File: config.mk
export PLATFORM = ihp-sg13g2
export DESIGN_NAME = hazard_ctrl
export DESIGN_NICKNAME = d
export VERILOG_FILES = /design/src/rtl/hazard_ctrl_pkg.sv /design/src/rtl/hazard_ctrl_md_busy_cnt.sv /design/src/rtl/hazard_ctrl.sv
export SDC_FILE = /design/constraint.sdc
export NUM_CORES = 1
export LEC_CHECK = 0
export ABC_CLOCK_PERIOD_IN_PS = 1300
export BUFFER_PORTS_ARGS = -buffer_cell sg13g2_buf_2
export CAP_MARGIN = 0
export CORE_AREA = 22 22 85 88
export CTS_CLUSTER_SIZE = 7
export DETAILED_ROUTE_END_ITERATION = 10
export DIE_AREA = 0 0 107 110
export PLACE_DENSITY = 0.75
export SLEW_MARGIN = 25
export SYNTH_ARGS = -nofsm -noshare
export SYNTH_HDL_FRONTEND = slang
export SYNTH_SLANG_ARGS = --single-unit
File: constraint.sdc
create_clock -name clk -period 1.3 [get_ports clk]
set_input_delay 0.13 -clock clk [delete_from_list [all_inputs] [get_ports clk]]
set_output_delay 0.13 -clock clk [all_outputs]
set_load 0.01 [all_outputs]
File: src/rtl/hazard_ctrl_pkg.sv
// Shared encodings and defaults for the stall/flush controller.
`default_nettype none
package hazard_ctrl_pkg;
  localparam logic [1:0] TUSE_NONE        = 2'd3;
  localparam logic [4:0] REG_ZERO         = 5'd0;
  localparam int         DEF_MULT_CYCLES  = 5;
  localparam int         DEF_DIV_CYCLES   = 10;

  // A source operand stalls when it hits a pending producer whose result
  // arrives later than the consumer needs it.
  function automatic logic src_hazard(input logic [4:0] addr,
                                      input logic [1:0] tuse,
                                      input logic [4:0] wa,
                                      input logic [1:0] tnew);
    src_hazard = (addr != REG_ZERO) && (tuse != TUSE_NONE) &&
                 (addr == wa) && (tuse < tnew);
  endfunction
endpackage
`default_nettype wire

File: src/rtl/hazard_ctrl_md_busy_cnt.sv
// Mult/div busy countdown: loads on unit start, decrements to zero.
`default_nettype none
module hazard_ctrl_md_busy_cnt #(
  parameter int CNT_W       = 4,
  parameter int MULT_CYCLES = 5,
  parameter int DIV_CYCLES  = 10
) (
  input  logic clk,
  input  logic reset,
  input  logic start_mult,
  input  logic start_div,
  output logic busy
);
  logic [CNT_W-1:0] cnt;

  always_ff @(posedge clk) begin
    if (reset)
      cnt <= '0;
    else if (start_div)
      cnt <= CNT_W'(DIV_CYCLES);
    else if (start_mult)
      cnt <= CNT_W'(MULT_CYCLES);
    else if (cnt != '0)
      cnt <= cnt - 1'b1;
  end

  assign busy = (cnt != '0);
endmodule
`default_nettype wire

File: src/rtl/hazard_ctrl.sv
// Stall/flush controller: freezes F/D and bubbles E on RAW or HI/LO hazards.
`default_nettype none
module hazard_ctrl
  import hazard_ctrl_pkg::*;
#(
  parameter int MULT_CYCLES = DEF_MULT_CYCLES,
  parameter int DIV_CYCLES  = DEF_DIV_CYCLES,
  parameter int CNT_W       = 4
) (
  input  logic       clk,
  input  logic       reset,
  input  logic [4:0] d_rs,
  input  logic [4:0] d_rt,
  input  logic [1:0] d_tuse_rs,
  input  logic [1:0] d_tuse_rt,
  input  logic [4:0] d_wa,
  input  logic [1:0] d_tnew,
  input  logic       d_md,
  input  logic       e_start_mult,
  input  logic       e_start_div,
  output logic       f_we,
  output logic       d_we,
  output logic       e_flush,
  output logic       md_busy
);
  logic [4:0] e_wa, m_wa;
  logic [1:0] e_tnew, m_tnew;
  logic       busy;
  logic       stall_rs, stall_rt, stall_md, stall;

  hazard_ctrl_md_busy_cnt #(
    .CNT_W      (CNT_W),
    .MULT_CYCLES(MULT_CYCLES),
    .DIV_CYCLES (DIV_CYCLES)
  ) u_md_busy_cnt (
    .clk       (clk),
    .reset     (reset),
    .start_mult(e_start_mult),
    .start_div (e_start_div),
    .busy      (busy)
  );

  always_comb begin
    stall_rs = src_hazard(d_rs, d_tuse_rs, e_wa, e_tnew) ||
               src_hazard(d_rs, d_tuse_rs, m_wa, m_tnew);
    stall_rt = src_hazard(d_rt, d_tuse_rt, e_wa, e_tnew) ||
               src_hazard(d_rt, d_tuse_rt, m_wa, m_tnew);
    stall_md = d_md && (busy || e_start_mult || e_start_div);
    stall    = stall_rs || stall_rt || stall_md;
  end

  assign f_we    = !stall;
  assign d_we    = !stall;
  assign e_flush = stall;
  assign md_busy = busy;

  // W is not tracked: anything leaving M is already available.
  always_ff @(posedge clk) begin
    if (reset) begin
      e_wa   <= REG_ZERO;
      e_tnew <= 2'd0;
      m_wa   <= REG_ZERO;
      m_tnew <= 2'd0;
    end else begin
      m_wa   <= e_wa;
      m_tnew <= (e_tnew != 2'd0) ? e_tnew - 2'd1 : 2'd0;
      if (stall) begin
        e_wa   <= REG_ZERO;
        e_tnew <= 2'd0;
      end else begin
        e_wa   <= d_wa;
        e_tnew <= d_tnew;
      end
    end
  end
endmodule
`default_nettype wire

## Word-level counts from Yosys, hierarchy flattened

Cells that the tools add are included.

- Flip-flop bits (word level): 18
- Latch bits: 0
- RAM bits: 0
- Memory bits (read-only): 0
- Input bits: 26
- Output and inout port bits: 4
- Logic and storage cells: 49
- Memories kept: 0

- $add $sub $neg: 2
- Multipliers: 0
- Div/mod/pow operators: 0
- Magnitude comparators: 4
- Eq/ne operators: 6
- Shifts and indexed selects: 0
- Muxes and demuxes: 3
- Bitwise gates (word level): 1
- Reduce and logical (&&, ||, !) cells: 27

Operators by type and width:

| operator | count |
|---|---|
| equality test 5 bit | 4 |
| 2-to-1 mux 4 bit | 3 |
| logical AND 1 bit | 11 |
| nonzero test 5 bit | 2 |
| < comparator 2 bit | 4 |
| logical OR 1 bit | 6 |
| OR reduction 2 bit | 3 |
| inequality test 2 bit, second input constant | 2 |
| nonzero test 2 bit | 2 |
| nonzero test 4 bit | 1 |
| subtractor 4 x 1 -> 4 bit, second input constant | 1 |
| nonzero test 3 bit | 1 |
| subtractor 2 x 1 -> 2 bit, second input constant | 1 |
| logical NOT 1 bit | 1 |
| NOT 1 bit | 1 |

## Longest topological paths before layout

Gate-level depths: netlist of the first run.

- Depth in word-level cells: 8
- Mapped depth: 7
- Depth with buffers taken out: 5

## Modules after synthesis

A second synthesis of the first run with hierarchy kept.

- Cell total of the unflattened synthesis: 121
- Area total of the unflattened synthesis: 1903.2 µm²

By module, submodules not included:

| module | times used | cells each | area each (µm²) | sequential area each (µm²) |
|---|---|---|---|---|
| hazard_ctrl | 1 | 96 | 1520.4 | 685.8 |
| hazard_ctrl_md_busy_cnt | 1 | 25 | 382.8 | 196.0 |

## Worst setup path before layout of the first run

Ideal clock, no wire load.

- Kind: reg2out
- Start point: register e_wa[3]
- End point: output f_we
- Arrival: 1.005 ns
- Required time: 1.170 ns
- Slack: 0.165 ns
- Cell stages (with the launch flop): 8
- Buffers on the path: 2
- Path through: dfrbpq_1 > xor2_1 > nor4_2 > nand4_1 > a221oi_1 > buf_4 > nor3_1 > buf_1

- Longest elaborated chain between the ends: 7
- Elaborated cells between the ends (all ways): 11
- Those cells by class: 2 x eq/ne; 9 x reduce/logical

Ends and longest elaborated chain:

| what | line | source |
|---|---|---|
| from (decl) | hazard_ctrl.sv:26 | `logic [4:0] e_wa, m_wa;` |
| from (signal assigned) | hazard_ctrl.sv:71 | `e_wa <= d_wa;` |
| equality test 5 bit | hazard_ctrl_pkg.sv:16 | `(addr == wa) && (tuse < tnew);` |
| logical AND 1 bit | hazard_ctrl_pkg.sv:15 | `src_hazard = (addr != REG_ZERO) && (tuse != TUSE_NONE) &&` |
| logical AND 1 bit | hazard_ctrl_pkg.sv:16 |  |
| logical OR 1 bit, on equally long branches | hazard_ctrl.sv:44, hazard_ctrl.sv:46 |  |
| logical OR 1 bit * (2 in a row) | hazard_ctrl.sv:49 | `stall = stall_rs \|\| stall_rt \|\| stall_md;` |
| logical NOT 1 bit * | n/a |  |
| to (decl) | hazard_ctrl.sv:21 | `output logic f_we,` |

Every way passes the cells marked *; elsewhere a longest branch is shown, timed or not.

## Worst setup path after layout of the first run

- Start point: register e_wa[3]
- End point: output e_flush

- Longest elaborated chain between the ends: 6
- Elaborated cells between the ends (all ways): 10
- Those cells by class: 2 x eq/ne; 8 x reduce/logical

Ends and longest elaborated chain:

| what | line | source |
|---|---|---|
| equality test 5 bit | hazard_ctrl_pkg.sv:16 |  |
| logical AND 1 bit | hazard_ctrl_pkg.sv:15 |  |
| logical AND 1 bit | hazard_ctrl_pkg.sv:16 |  |
| logical OR 1 bit, on equally long branches | hazard_ctrl.sv:44, hazard_ctrl.sv:46 |  |
| logical OR 1 bit * (2 in a row) | hazard_ctrl.sv:49 |  |
| to (decl) | hazard_ctrl.sv:23 | `output logic e_flush,` |

Marks and branches as above.

==> results.json, run 1 <==
{
  "run_status": "finished with violations",
  "violations": "setup timing",
  "grt_usage_pct": 4.55,
  "io_pins": 30,
  "nWellTaps": 0,
  "max_freq_ghz": 0.731,
  "yosysSeqAreaShare_pct": 46.0,
  "cts_made_buffers": 5,
  "dpl_cell_area_um2": 2310,
  "slew_headroom_pct": 93.7,
  "setup_slack_ns": -0.0682,
  "worstMarginPinSlew_ns": 0.158,
  "grt_pass1_wl_um": 5720,
  "synth_area_leader_cell": "dfrbpq_1",
  "die_w_um": 107,
  "critPathCaptureType": "output pin",
  "core-area_um2": 4040,
  "cp.arrival_ns": 1.24,
  "path_cells": "xor2_1 -> nor4_2 -> nand4_1 -> a221oi_1 -> buf_2 -> or3_1 -> buf_2",
  "cts_tree": "done",
  "firstDrtPassIters": 7,
  "ys_top_cells_by_area": "dfrbpq_1 (46%), xor2_1 (11%), nor4_1 (5.7%)",
  "fin_skew_ns": 0.0111,
  "drt_wl_total_um": 3790,
  "clk_pin_slew_ns": 0.06,
  "diodes": 0,
  "dieArea_um2": 11800,
  "slew_violations": 0,
  "ys_types": 23,
  "min_period_over_period_pct": 105,
  "hp-class": "input pin to flop",
  "drtIter0Drc": 46,
  "portBuffers": 29,
  "drv_fanout": 0,
  "stdcell_count": 178,
  "required_ns": 1.17,
  "path_class": "flop to output pin",
  "fillCellCount": 229,
  "ir_drop_mv": 2.26,
  "holdWs_ns": 0.0887,
  "totalPowerFinal_mw": 1.13,
  "yosys.area.top_type_share_pct": 46.0,
  "ys.warnings.count": 1,
  "power_density_nw_per_um2": 459,
  "start_kind": "flop",
  "wl_per_cell_um": 21.3,
  "fin_tns_setup_ns": -0.162,
  "pwr-share-clk_pct": 17.7,
  "design_area_um2": 2450,
  "p_leak_nw": 109,
  "grt_max_degree": 9,
  "cts-root-buf": "buf_2",
  "cpMaxStageDelayCell": "dfrbpq_2",
  "dp_cells": 166,
  "seqPwrFrac_pct": 69.8,
  "setup_viol": 6,
  "cp_num_cells": 7,
  "ant_nets": 0,
  "sw_frac_of_total_pct": 17.7,
  "whs_path_depth": 2,
  "slowest_delay_ns": 0.20,
  "gp_congestion": 0.536,
  "die_h_um": 110,
  "worstSkewPairLatency_ns": 0.19,
  "drc": 0,
  "vias": 975,
  "layout-drive-gt1-share_pct": 24.7,
  "viasPerCell": 5.48,
  "nets": 204,
  "clock_sinks": 18,
  "r2r_cells": 9,
  "fin_crit_ns": 1.37,
  "ctsLongestPathBuffers": 2,
  "syn_area_um2": 1920,
  "ys_ff_latch": 18,
  "grt_overflow": 0,
  "h-tree-depth": 2,
  "crit_buf_inv": 2,
  "p_comb_share_pct": 12.5,
  "cp_top_family": "simple AND/OR/NAND/NOR gates",
  "rows": 17,
  "antenna_found_initial": 0,
  "rsz0062_at_grt": "yes",
  "cp_max_fo": 3,
  "intPower_mw": 0.927,
  "syn_to_final_growth_pct": 28.0,
  "power.switching_mw": 0.199,
  "finalHoldViolations": 0,
  "grt_pass1_vias": 986,
  "start_util_pct": 47.5,
  "place_hpwl_um": 3190,
  "synth_cells": 118,
  "avgSynthCellArea_um2": 16.3,
  "cp_common_cell": "buf_2",
  "cap_violations": 0
}
## per-layer routing
| layer | vias up | wire (um) | GRT usage (%) |
|---|---|---|---|
| Metal1 | 517 | - | - |
| Metal2 | 414 | 1870 | 11.3 |
| Metal3 | 42 | 1670 | 6.97 |
| Metal4 | 2 | 248 | 0.449 |
| Metal5 | - | 3 | 0 |
## stage by stage
step	setup slack (ns)	utilization [%]
after floorplan	0.165	-
after global placement	0.0952	57.2
after detailed placement	-0.0520	57.2
after CTS	-0.115	59.5
after global routing	-0.219	60.8
final	-0.0682	60.8
## kinds of logic after synthesis
kind of cell	after synthesis	share of synthesized area, %
compound gates	12	6.34
xor+xnor	20	15.1
buf+inv	12	4.26
flops	18	46.0
other cells	1	0.378
simple gates	55	27.9
## what timing repair did
| action | in CTS | in global routing |
|---|---|---|
| gates resized for setup | 3 | 6 |
| pin swaps | 6 | 5 |
| hold buffers | 0 | 0 |
| endpoints found under the setup margin | 10 | 10 |
| setup buffers | 4 | 2 |
## cell type report
cell class / count / area, um2 / share of cell area, %
Multi-Input combinational cell: 87 / 954 / 38.9
Sequential cell: 18 / 889 / 36.2
Timing Repair Buffer: 41 / 386 / 15.7
Tie cell: 18 / 131 / 5.32
Clock buffer: 5 / 45.4 / 1.85
Inverter: 7 / 38.1 / 1.55
Clock inverter: 2 / 10.9 / 0.443
## worst register-to-register path: stages, from the launching register on
cell and delay [ns]:
dfrbpq_2 0.20, xor2_1 0.11, nor4_2 0.16, nand4_1 0.13, a221oi_1 0.16, buf_2 0.13
buf_1 0.09, buf_8 0.08, buf_1 0.08, nor4_1 0.06
## synth_stat cells, drive strengths merged
cell type  number
dfrbpq         18
xor2           14
nand2b         11
nor4           11
nor2b           9
inv             7
nor3            7
nor2            6
xnor2           6
buf             5
o21ai           5
a21oi           4
nand4           4
a221oi          2
nand2           2
or2             2
a22oi           1
nand3b          1
or3             1
or4             1
tiehi           1
## final timing paths
check | startpoint | end | slack, ns
setup / recovery | e_wa[3]$_SDFF_PP0_ | e_flush | -0.07
hold reg to reg | e_wa[3]$_SDFF_PP0_ | m_wa[3]$_SDFF_PP0_ | 0.30
setup reg to reg | e_wa[3]$_SDFF_PP0_ | e_wa[1]$_SDFF_PP0_ | -0.02
hold / removal | e_start_div | u_md_busy_cnt.cnt[2]$_SDFFE_PP0P_ | 0.09
## registers in the layout, indices dropped and copies added, names as in the netlist
name,count
u_md_busy_cnt.cnt,4
e_wa,5
e_tnew,2
m_tnew,2
m_wa,5
## placed cells by master (no fill, tap or decap), types with 5 or more instances in the layout
cell       n
buf_2     36
tiehi     18
xor2_1    14
dfrbpq_1  14
nand2b_1  11
nor4_1    10
inv_1      9
nor2b_1    9
buf_1      8
nor2_1     6
xnor2_1    6
nor3_1     6
o21ai_1    5
## power by group through the flow
stage,registers (mW),clock network [mW],logic [mW]
6_report,0.787,0.199,0.141
5_1_grt,0.787,0.220,0.154
4_1_cts,0.786,0.204,0.138
3_5_place_dp,0.796,0,0.137
3_3_place_gp,0.795,0,0.133
2_1_floorplan,0.793,0,0.0812
(Power assumes the default switching activity.)
==> inputs of run 2 (changes only) <==
--- a/config.mk
+++ b/config.mk
@@ -13,6 +13,7 @@
 export DETAILED_ROUTE_END_ITERATION = 10
 export DIE_AREA = 0 0 107 110
 export PLACE_DENSITY = 0.75
+export RECOVER_POWER = 25
 export SLEW_MARGIN = 25
 export SYNTH_ARGS = -nofsm -noshare
 export SYNTH_HDL_FRONTEND = slang
==> run 2 against run 1 <==
Against the previous run: the run still ends with setup timing unresolved; first-iteration DRC count is 20% lower; global-route usage stayed put; clock-buffer cell count stayed put; clock power hardly changed; sequential share of layout area hardly changed; clock skew hardly changed; largest power group unchanged; non-clock buffer count stayed put; fmax stayed put; wire length is 0.29% lower; critical path type unchanged; register-to-register slack hardly changed; largest cell class unchanged; utilization hardly changed.
==> results.json, run 2 (synthesis gave the netlist of run 1 again) <==
{
  "layout_common_cells": "buf_2 (35), tiehi (18), xor2_1 (14), dfrbpq_1 (14), nand2b_1 (11)",
  "clock_sinks": 18,
  "power.switching_mw": 0.199,
  "min_period_over_period_pct": 105,
  "fillCellCount": 230,
  "slew_violations": 0,
  "stdcell_count": 178,
  "syn_to_final_growth_pct": 27.9,
  "dp_cells": 166,
  "grt_max_degree": 9,
  "gp_congestion": 0.536,
  "hold_buffers": 0,
  "ir_drop_mv": 2.26,
  "intPower_mw": 0.927,
  "start_util_pct": 47.5,
  "design_area_um2": 2450,
  "grt_overflow": 0,
  "cp_top_family": "simple AND/OR/NAND/NOR gates",
  "drtIter0Drc": 37,
  "finalHoldViolations": 0,
  "die_w_um": 107,
  "p_leak_nw": 109,
  "rsz0062_at_grt": "yes",
  "seqPwrFrac_pct": 69.9,
  "ant_nets": 0,
  "start_kind": "flop",
  "run_status": "finished with violations",
  "path_cells": "xor2_1 -> nor4_2 -> nand4_1 -> a221oi_1 -> buf_2 -> or3_1 -> buf_2",
  "setup_slack_ns": -0.0682,
  "grt_pass1_wl_um": 5720,
  "h-tree-depth": 2,
  "drc": 0,
  "wl_per_cell_um": 21.2,
  "cts-root-buf": "buf_2",
  "clk_pin_slew_ns": 0.06,
  "vias": 975,
  "grt_usage_pct": 4.55,
  "slew_headroom_pct": 93.7,
  "rows": 17,
  "layout-drive-gt1-share_pct": 24.2,
  "pwr-share-clk_pct": 17.7,
  "slowest_delay_ns": 0.20,
  "cap_violations": 0,
  "grt_pass1_vias": 986,
  "worstMarginPinSlew_ns": 0.158,
  "drt_wl_total_um": 3780,
  "sw_frac_of_total_pct": 17.7,
  "critPathCaptureType": "output pin",
  "required_ns": 1.17,
  "portBuffers": 29,
  "power_density_nw_per_um2": 459,
  "cts_made_buffers": 5,
  "setup_viol": 6,
  "fin_crit_ns": 1.37,
  "largestRegisters": "e_wa x5, m_wa x5, u_md_busy_cnt.cnt x4",
  "viasPerCell": 5.48,
  "firstDrtPassIters": 4,
  "io_pins": 30,
  "place_hpwl_um": 3190,
  "crit_buf_inv": 2,
  "drv_fanout": 0,
  "p_comb_share_pct": 12.5,
  "violations": "setup timing",
  "die_h_um": 110,
  "cts_tree": "done",
  "mostFrequentLayoutCell": "buf_2",
  "nWellTaps": 0,
  "worstSkewPairLatency_ns": 0.19,
  "path_class": "flop to output pin",
  "cp.arrival_ns": 1.24,
  "ctsLongestPathBuffers": 2,
  "hp-class": "input pin to flop",
  "core-area_um2": 4040,
  "fin_skew_ns": 0.0107,
  "cpMaxStageDelayCell": "dfrbpq_2",
  "nets": 204,
  "antenna_found_initial": 0,
  "cp_common_cell": "buf_2",
  "diodes": 0,
  "max_freq_ghz": 0.731,
  "dieArea_um2": 11800,
  "dpl_cell_area_um2": 2310,
  "cp_max_fo": 3
}
[run 2: cell count changes in the layout (fill, tap and decap cells not counted)]
cell and change:
buf_1 +1, buf_2 -1
[run 2: final cells by class]
type	count	area (um2)	area share, %
Multi-Input combinational cell	87	954	38.9
Clock buffer	5	45.4	1.85
Inverter	7	38.1	1.55
Sequential cell	18	889	36.2
Clock inverter	2	10.9	0.444
Tie cell	18	131	5.33
Timing Repair Buffer	41	385	15.7
[run 2: layer usage]
layer | wire length [um] | share of wire (%) | global-route usage, % | up-vias
Metal1 | - | - | - | 517
Metal2 | 1850 | 49 | 11.3 | 410
Metal3 | 1660 | 44 | 6.97 | 46
Metal4 | 260 | 6.9 | 0.449 | 2
Metal5 | 3 | 0.079 | 0 | -
[run 2: worst reg2reg max path: stages, from the launching register on]
cell	delay [ns]
dfrbpq_2	0.20
xor2_1	0.11
nor4_2	0.16
nand4_1	0.13
a221oi_1	0.16
buf_2	0.13
buf_1	0.09
buf_8	0.08
buf_1	0.08
nor4_1	0.06
[run 2: repair_timing]
item	in CTS	in global routing
cloned	0	0
pin swaps	6	5
gates resized for setup	3	6
endpoints found under the hold margin	0	0
setup buffers	4	2
setup endpoints to repair	10	10
[run 2: power by group through the flow]
stage | registers [mW] | logic (mW) | clock network [mW]
4_1_cts | 0.786 | 0.138 | 0.204
5_1_grt | 0.787 | 0.153 | 0.220
6_report | 0.787 | 0.140 | 0.199
2_1_floorplan | 0.793 | 0.0812 | 0
3_3_place_gp | 0.795 | 0.133 | 0
3_5_place_dp | 0.796 | 0.137 | 0
[run 2: worst paths after layout]
kind / startpoint / to / slack [ns] / depth (start not counted)
worst max-delay path: e_wa[3]$_SDFF_PP0_ / e_flush / -0.07 / 7
worst min-delay path: e_start_div / u_md_busy_cnt.cnt[2]$_SDFFE_PP0P_ / 0.09 / 2
worst max register to register: e_wa[3]$_SDFF_PP0_ / e_wa[1]$_SDFF_PP0_ / -0.02 / 9
worst min register to register: e_wa[3]$_SDFF_PP0_ / m_wa[3]$_SDFF_PP0_ / 0.30 / 1
[run 2: per-stage QoR]
| step | total power, mW | hold WS [ns] | setup TNS (ns) | utilization, % | setup slack (ns) |
|---|---|---|---|---|---|
| 6_report | 1.13 | 0.0870 | -0.162 | 60.7 | -0.0682 |
| 3_5_place_dp | 0.934 | 0.292 | -0.216 | 57.2 | -0.0520 |
| 5_1_grt | 1.16 | 0.0772 | -1.45 | 60.7 | -0.219 |
| 3_3_place_gp | 0.928 | 0.285 | 0 | 57.2 | 0.0952 |
| 2_1_floorplan | 0.874 | 0.189 | 0 | - | 0.165 |
| 4_1_cts | 1.13 | 0.0815 | -0.256 | 59.5 | -0.115 |
==> inputs of run 3 (changes only) <==
--- a/config.mk
+++ b/config.mk
@@ -8,11 +8,10 @@
 export ABC_CLOCK_PERIOD_IN_PS = 1300
 export BUFFER_PORTS_ARGS = -buffer_cell sg13g2_buf_2
 export CAP_MARGIN = 0
-export CORE_AREA = 22 22 85 88
+export CORE_MARGIN = 22
+export CORE_UTILIZATION = 32
 export CTS_CLUSTER_SIZE = 7
 export DETAILED_ROUTE_END_ITERATION = 10
-export DIE_AREA = 0 0 107 110
-export PLACE_DENSITY = 0.75
 export RECOVER_POWER = 25
 export SLEW_MARGIN = 25
 export SYNTH_ARGS = -nofsm -noshare
==> run 3 against run 2 <==
Against the previous run: the flow still finishes with violations (setup timing); sequential cell count unchanged; total power rose by 6.8%; clock power grew 35%; hold slack better by 0.014 ns; highest routed layer is now Metal4.
==> results.json, run 3 (synthesis gave the netlist of run 1 again) <==
{
  "run_status": "finished with violations",
  "violations": "setup timing",
  "cts_tree": "done",
  "rsz0062_at_grt": "yes",
  "vias": 909,
  "drv_fanout": 0,
  "ctsLongestPathBuffers": 2,
  "post-route-util_pct": 41.9,
  "hold_start": "d_wa[0]",
  "worstMarginPinSlew_ns": 0.144,
  "required_ns": 1.17,
  "layout-drive-gt1-share_pct": 24.4,
  "slew_violations": 0,
  "design_area_um2": 2450,
  "reg2reg_slack_ns": 0.08,
  "grt_max_degree": 8,
  "h-tree-depth": 2,
  "drtIter0Drc": 16,
  "grt_overflow": 0,
  "cts-root-buf": "buf_4",
  "cp_max_fo": 3,
  "fin_crit_ns": 1.34,
  "cp.arrival_ns": 1.21,
  "ir_drop_mv": 5.98,
  "stdcell_count": 176,
  "place_hpwl_um": 3280,
  "wl_per_cell_um": 22.2,
  "start_util_pct": 32.8,
  "clock_sinks": 18,
  "max_freq_ghz": 0.745,
  "setup_viol": 3,
  "dp_slack_ns": 0.0427,
  "power_density_nw_per_um2": 491,
  "multi_input_area_um2": 965,
  "r2r-end": "e_wa[2]$_SDFF_PP0_",
  "holdWs_ns": 0.101,
  "slew_headroom_pct": 94.3,
  "syn_to_final_growth_pct": 27.5,
  "cts_made_buffers": 5,
  "antenna_found_initial": 0,
  "fin_skew_ns": 0.00136,
  "dp_cells": 165,
  "diodes": 0,
  "grt_pass1_vias": 981,
  "largestRegisters": "e_wa x5, m_wa x5, u_md_busy_cnt.cnt x4",
  "ant_nets": 0,
  "fillCellCount": 381,
  "dieArea_um2": 14700,
  "nets": 202,
  "viasPerCell": 5.16,
  "dpl_cell_area_um2": 2300,
  "cp_common_cell": "buf_2",
  "r2r_cells": 9,
  "hp-class": "input pin to flop",
  "layout_common_cells": "buf_2 (31), tiehi (18), xor2_1 (14), dfrbpq_1 (14), nand2b_1 (11)",
  "io_pins": 30,
  "finalHoldViolations": 0,
  "r2r_start": "e_wa[3]$_SDFF_PP0_",
  "grt_pass1_wl_um": 5960,
  "whs_path_depth": 3,
  "register_area_um2": 889,
  "die_w_um": 121,
  "clk_pin_slew_ns": 0.04,
  "mostFrequentLayoutCell": "buf_2",
  "drt_wl_total_um": 3910,
  "path_cells": "xor2_1 -> nor4_2 -> nand4_1 -> a221oi_1 -> buf_2 -> or3_1 -> buf_2",
  "p_leak_nw": 221,
  "cpMaxStageDelayCell": "dfrbpq_2",
  "fin_tns_setup_ns": -0.0750,
  "firstDrtPassIters": 4,
  "hold_buffers": 0,
  "slowest_delay_ns": 0.19,
  "worstSkewPairLatency_ns": 0.18,
  "portBuffers": 29,
  "die_h_um": 121,
  "setup_slack_ns": -0.0425,
  "hold_end": "e_wa[0]$_SDFF_PP0_",
  "grt_usage_pct": 3.88,
  "drc": 0,
  "cap_violations": 0,
  "nWellTaps": 0,
  "start_kind": "flop",
  "min_period_over_period_pct": 103,
  "path_class": "flop to output pin",
  "totalPowerFinal_mw": 1.20,
  "gp_congestion": 0.565,
  "critPathCaptureType": "output pin",
  "core-area_um2": 5840,
  "rows": 20
}
run 3: cell count changes in the layout (fill, tap and decap cells not counted):
| cell | delta |
|---|---|
| buf_1 | -1 |
| buf_2 | -4 |
| buf_4 | +5 |
| buf_8 | -2 |
| nor4_1 | -1 |
| nor4_2 | +1 |
run 3: what timing repair did:
action | in CTS | in global routing
cloned | 0 | 0
gates resized for setup | 3 | 4
setup endpoints to repair | 3 | 3
pin swaps | 4 | 8
setup buffers | 1 | 3
endpoints found under the hold margin | 0 | 0
run 3: routing by layer:
layer   up-vias  GRT usage (%)  wire length (um)
Metal5        -              0                 0
Metal4        0              0                47
Metal3       14           7.20              2040
Metal2      377           8.44              1830
Metal1      518              -                 -
run 3: power breakdown:
group | total (mW) | internal [mW] | switching (mW)
sequential | 0.790 | 0.777 | 0.0129
combinational | 0.144 | 0.0734 | 0.0703
clock | 0.268 | 0.146 | 0.122
run 3: critical path, delay by kind of cell, from the launching register on:
kind                      cells  cell delay [ns]
xor gates and xnor gates      1             0.11
DFF                           1             0.19
and+or+nand+nor               3             0.35
AOI/OAI and AO/OA             1             0.16
buffers and inverters         2             0.21
run 3: how the worst max path moves through the flow:
stage,startpoint,to,slack (ns),cells past startpoint
finish,e_wa[3]$_SDFF_PP0_,e_flush,-0.04,7
global route,e_wa[3]$_SDFF_PP0_,e_flush,-0.12,7
CTS,e_wa[3]$_SDFF_PP0_,e_flush,-0.09,6
detailed placement,d_rt[1],e_wa[2]$_SDFF_PP0_,0.04,7
global placement,d_rt[3],e_tnew[0]$_SDFF_PP0_,0.11,7
floorplan,e_wa[3]$_SDFF_PP0_,f_we,0.16,7
run 3: cell type report:
class | count | area share [%]
Clock buffer | 5 | 2.97
Sequential cell | 18 | 36.4
Timing Repair Buffer | 39 | 13.9
Clock inverter | 2 | 0.445
Multi-Input combinational cell | 87 | 39.5
Inverter | 7 | 1.56
Tie cell | 18 | 5.34
